===== config.mk =====
export PLATFORM = asap7
export DESIGN_NAME = mix_vga_ramp_control
export DESIGN_NICKNAME = d
export VERILOG_FILES = /design/src/rtl/mix_vga_ramp_control.sv
export SDC_FILE = /design/constraint.sdc
export NUM_CORES = 1
export LEC_CHECK = 0
export ABC_AREA = 1
export BUFFER_PORTS_ARGS = -buffer_cell BUFx4_ASAP7_75t_R
export CELL_PAD_IN_SITES_DETAIL_PLACEMENT = 1
export CELL_PAD_IN_SITES_GLOBAL_PLACEMENT = 1
export CORE_MARGIN = 1.2
export CORE_UTILIZATION = 40
export CORNER = TC
export CTS_BUF_LIST = BUFx8_ASAP7_75t_R
export CTS_CLUSTER_DIAMETER = 8
export DETAILED_ROUTE_END_ITERATION = 12
export PLACE_DENSITY_LB_ADDON = 0.1
export SYNTH_ARGS = -nofsm -noshare
export SYNTH_HDL_FRONTEND = slang
export SYNTH_SLANG_ARGS = --single-unit

===== constraint.sdc =====
# times in ps, capacitances in fF
create_clock -name clk -period 380 [get_ports clk]
set_clock_uncertainty 10 [all_clocks]
set_input_delay 38 -clock clk [delete_from_list [all_inputs] [get_ports clk]]
set_output_delay 38 -clock clk [all_outputs]
set_load 3 [all_outputs]

===== src/rtl/mix_vga_ramp_control.sv =====
// VGA gain control: clamps a requested level, then applies it immediately or
// slews one LSB per prescaled tick, driving a registered thermometer code.
module mix_vga_ramp_control #(
   parameter  int IN_WIDTH  = 3,
   parameter  int OUT_WIDTH = 6,
   parameter  int STEP_DIV  = 16,
   localparam int LVL_W     = $clog2(OUT_WIDTH + 1)
) (
   input  logic                 clk,
   input  logic                 rstn,
   input  logic [IN_WIDTH-1:0]  vga_control_in,
   input  logic                 load,
   input  logic                 ramp_en,
   output logic [OUT_WIDTH-1:0] vga_control_out,
   output logic [LVL_W-1:0]     level,
   output logic                 busy,
   output logic                 done
);

   localparam int PRE_W = (STEP_DIV > 1) ? $clog2(STEP_DIV) : 1;

   logic [LVL_W-1:0]     level_q, level_d;
   logic [LVL_W-1:0]     target_q, target_d;
   logic                 mode_q, mode_d;
   logic [PRE_W-1:0]     presc_q, presc_d;
   logic [OUT_WIDTH-1:0] therm_q, therm_d;
   logic                 busy_q, busy_d;
   logic                 done_q, done_d;
   logic [LVL_W-1:0]     clamp_lvl;

   always_comb begin
      if (int'(vga_control_in) > OUT_WIDTH) clamp_lvl = LVL_W'(OUT_WIDTH);
      else                                  clamp_lvl = LVL_W'(vga_control_in);
   end

   always_comb begin
      level_d  = level_q;
      target_d = target_q;
      mode_d   = mode_q;
      presc_d  = '0;
      done_d   = 1'b0;

      if (load) begin
         // Load wins over a coincident tick: the step is dropped, not deferred.
         target_d = clamp_lvl;
         mode_d   = ramp_en;
         if (!ramp_en) level_d = clamp_lvl;
         done_d   = (level_d == target_d);
      end else if (mode_q && (level_q != target_q)) begin
         if (presc_q == PRE_W'(STEP_DIV - 1)) begin
            level_d = (level_q < target_q) ? level_q + LVL_W'(1) : level_q - LVL_W'(1);
         end else begin
            presc_d = presc_q + PRE_W'(1);
         end
         done_d = (level_d == target_q);
      end

      busy_d = (level_d != target_d);

      therm_d = '0;
      for (int i = 0; i < OUT_WIDTH; i++) therm_d[i] = (i < int'(level_d));
   end

   always_ff @(posedge clk or negedge rstn) begin
      if (!rstn) begin
         level_q  <= '0;
         target_q <= '0;
         mode_q   <= 1'b0;
         presc_q  <= '0;
         therm_q  <= '0;
         busy_q   <= 1'b0;
         done_q   <= 1'b0;
      end else begin
         level_q  <= level_d;
         target_q <= target_d;
         mode_q   <= mode_d;
         presc_q  <= presc_d;
         therm_q  <= therm_d;
         busy_q   <= busy_d;
         done_q   <= done_d;
      end
   end

   assign vga_control_out = therm_q;
   assign level           = level_q;
   assign busy            = busy_q;
   assign done            = done_q;

endmodule


==> results.md <==
- Outcome: finished clean
- Ys flop type: DFFASRHQNx1
- #FFs+latches synth: 18
- Filler cell count: roughly 350
- Die W: roughly 9.4 um
- Avg Cell Area, Syn: between 0.1 and 0.15 um^2
- Clock Pin Slew Worst Setup and Hold Paths: approximately 15 ps
- Vias: 1400
- Critical Path RT: approximately 400 ps
- Max IR drop VDD: roughly 1800 uV
- IO Count: 18
- Max-cap violations: 0
- Final period util: 0.916
- Crit path time final: 348 ps
- Worst-Skew Late Latency: roughly 44 ps
- Final GP Congestion: 0.527
- Routed Antenna Nets: 0
- Vias in the first global route: approximately 1400
- Compound-gate portion of the synthesized area: 0.247
- GRT Overall Usage: 0.0605
- Fraction of the mapped netlist area in adder cells: 0
- Highest routed layer: M5
- TritonCTS clock tree: built
- RSZ-0062 raised after global routing: no
- Most frequent cells in the layout: INVx1 (25), NAND2x1 (20), DFFASRHQNx1 (18), TIEHIx1 (18), BUFx4 (17)
- DRC viols: 0
- HPWL Detailed: 335 um
- First DRT Iteration DRCs: 17
- Largest net degree at the start of global routing: 19
- CP bufs+invs: 1
- Root buffer cell: BUFx8
- Worst-path fanout max: 8
- Synth warnings: 1
- M2 Routed Length: 154 um
- Critical path's largest stage delay: between 80 and 90 ps
- Fin cells: roughly 240
- M4 routed WL: between 20 and 25 um
- Grt total ovfl: 0
- Number of distinct library cells after synthesis: 27
- Cell Chain, Critical Path: INVx6 -> NAND2x2 -> NAND2x1 -> OAI21x1 -> AOI21x1 -> NAND2x1 -> OAI21x1 -> AOI21x1 -> OAI21x1 -> NAND2x1 -> NAND2x2
- CP max-delay cell: DFFASRHQNx1
- # resized after CTS: 0
- Final core occ: 0.514
- Hold buffers post-CTS: 1
- Largest family of logic cells by synthesized area: simple AND/OR/NAND/NOR gates
- Port bufs: 17
- H-tree depth: 1
- Area Overhead vs Synth: 21.7%
- Core Footprint: 47.0 um^2
- Mapped Area: between 15 and 20 um^2
- First-pass GRT wire length: 684 um
- Least-Margin Pin Slew: between 80 and 90 ps
- Max-slew headroom: 0.744
- Setup Fix Bufs, Post-CTS: 0
- Setup WS pre-CTS: slightly below 30 ps
- Hold Crit Class: primary input to asynchronous set/reset pin
- Final setup viols: 0
- Simple-Gate Fraction of Synth Area: 0.253
- Final net count: slightly below 200
- CP Capture Type: flop
- Vias per Instance: 5.81
- Std-Cell Rows: 25
- Antenna diodes: 0
- Sequential share of the synthesized area: 0.343
- Ratio of cells with drive above 1 in the final layout: 0.257
- Lkg Pwr: approximately 0.016 uW
- Routed WL: ~400 um
- Power Density: ~8400 nW/um^2
- Top delay family on crit path: compound AO/OA/AOI/OAI gates
- Fin. Hold Viols: 0
- Startpoint Class: flop
- Slew Viols, Final: 0
- Die area: 89.3 um^2
- DR WL/cell: 1.70 um
- Worst EP arrival: 367 ps
- Post-synthesis async set-or-reset flop share: 1.00
- Pre-antenna DRT Iters: 2
- Max clock buf depth: 2
- Cell count after synthesis: between 150 and 200
- Cells after DPL: roughly 240
- Die Span Y: roughly 9.4 um
- Commonest non-fill, non-tap cell in the layout: INVx1
- CTS buffer count: 3
- # clock sinks: 18
- XOR/XNOR Fraction of Synth Area: 0.0330
- Fin Hold WS: 3.54 ps
- Final WS setup: between 30 and 40 ps
- M3 wire len: approximately 210 um
- Setup TNS: 0 ps
- Starting Density: 0.423
- CP Class: flop to flop
- FMAX: approximately 2900 MHz
-- state kept, by name, indices dropped and copies added, names as in the netlist --
register,count
vga_control_out,6
mode_q,1
done,1
target_q,3
presc_q,4
busy,1
level,2
-- cell families (layout without fill, tap and decap cells) --
logic type	count (synthesis)	after routing
simple gates	50	50
compound gates	45	45
other cells	1	18
flops	18	18
buf+inv	35	56
xor+xnor	4	4
-- final timing paths --
check	from	to	slack (ps)	cells past startpoint
max	vga_control_out[3]	busy	32	11
min	rstn	presc_q[3]	4	2
max reg2reg	vga_control_out[3]	busy	32	11
min reg2reg	presc_q[1]	presc_q[1]	61	2
max in group asynchronous	rstn	mode_q	341	2
min in group clk	ramp_en	mode_q	16	2
-- power by group --
part           switching [uW]  leakage [uW]  internal [uW]
Clock                    18.6      0.000955           35.6
Sequential               6.08       0.00311           52.2
Combinational            55.0        0.0123           34.6
-- final cells by class --
cell class	count	area [um^2]	area share
multi-input cells	99	10.6	0.438
repair buffers	22	2.16	0.0892
clock buffers	4	0.700	0.0289
flip-flops and latches	18	6.82	0.282
inverters	30	1.66	0.0687
tie cells	18	0.787	0.0325
well taps	50	1.46	0.0603
-- per-layer routing --
| metal | track usage | vias to the layer above |
|---|---|---|
| M1 | - | 540 |
| M2 | 0.127 | 773 |
| M3 | 0.129 | 69 |
| M4 | 0.0133 | 18 |
| M5 | 0.0225 | 0 |
| M6 | 0 | 0 |
| M7 | 0 | - |
-- per-stage QoR --
step | cell area [um^2] | power [uW]
2_1_floorplan | 20.6 | 133
3_3_place_gp | 23.4 | 148
6_report | 24.2 | 202
3_5_place_dp | 23.4 | 149
4_1_cts | 24.2 | 204
5_1_grt | 24.2 | 211
-- synth_stat cells (3+ instances only) --
library cell / count / area (um^2)
INVx1: 25 / 1.09
NAND2x1: 20 / 1.75
DFFASRHQNx1: 18 / 6.82
AOI21x1: 13 / 1.52
AO21x1: 11 / 0.962
NOR2x1: 10 / 0.875
OAI21x1: 10 / 1.17
AND3x1: 7 / 0.612
OA21x2: 7 / 0.714
BUFx2: 3 / 0.219
NAND2x2: 3 / 0.437
NAND3x1: 3 / 0.481
XOR2x2: 3 / 0.481
Power figures use the tool's default switching activity.
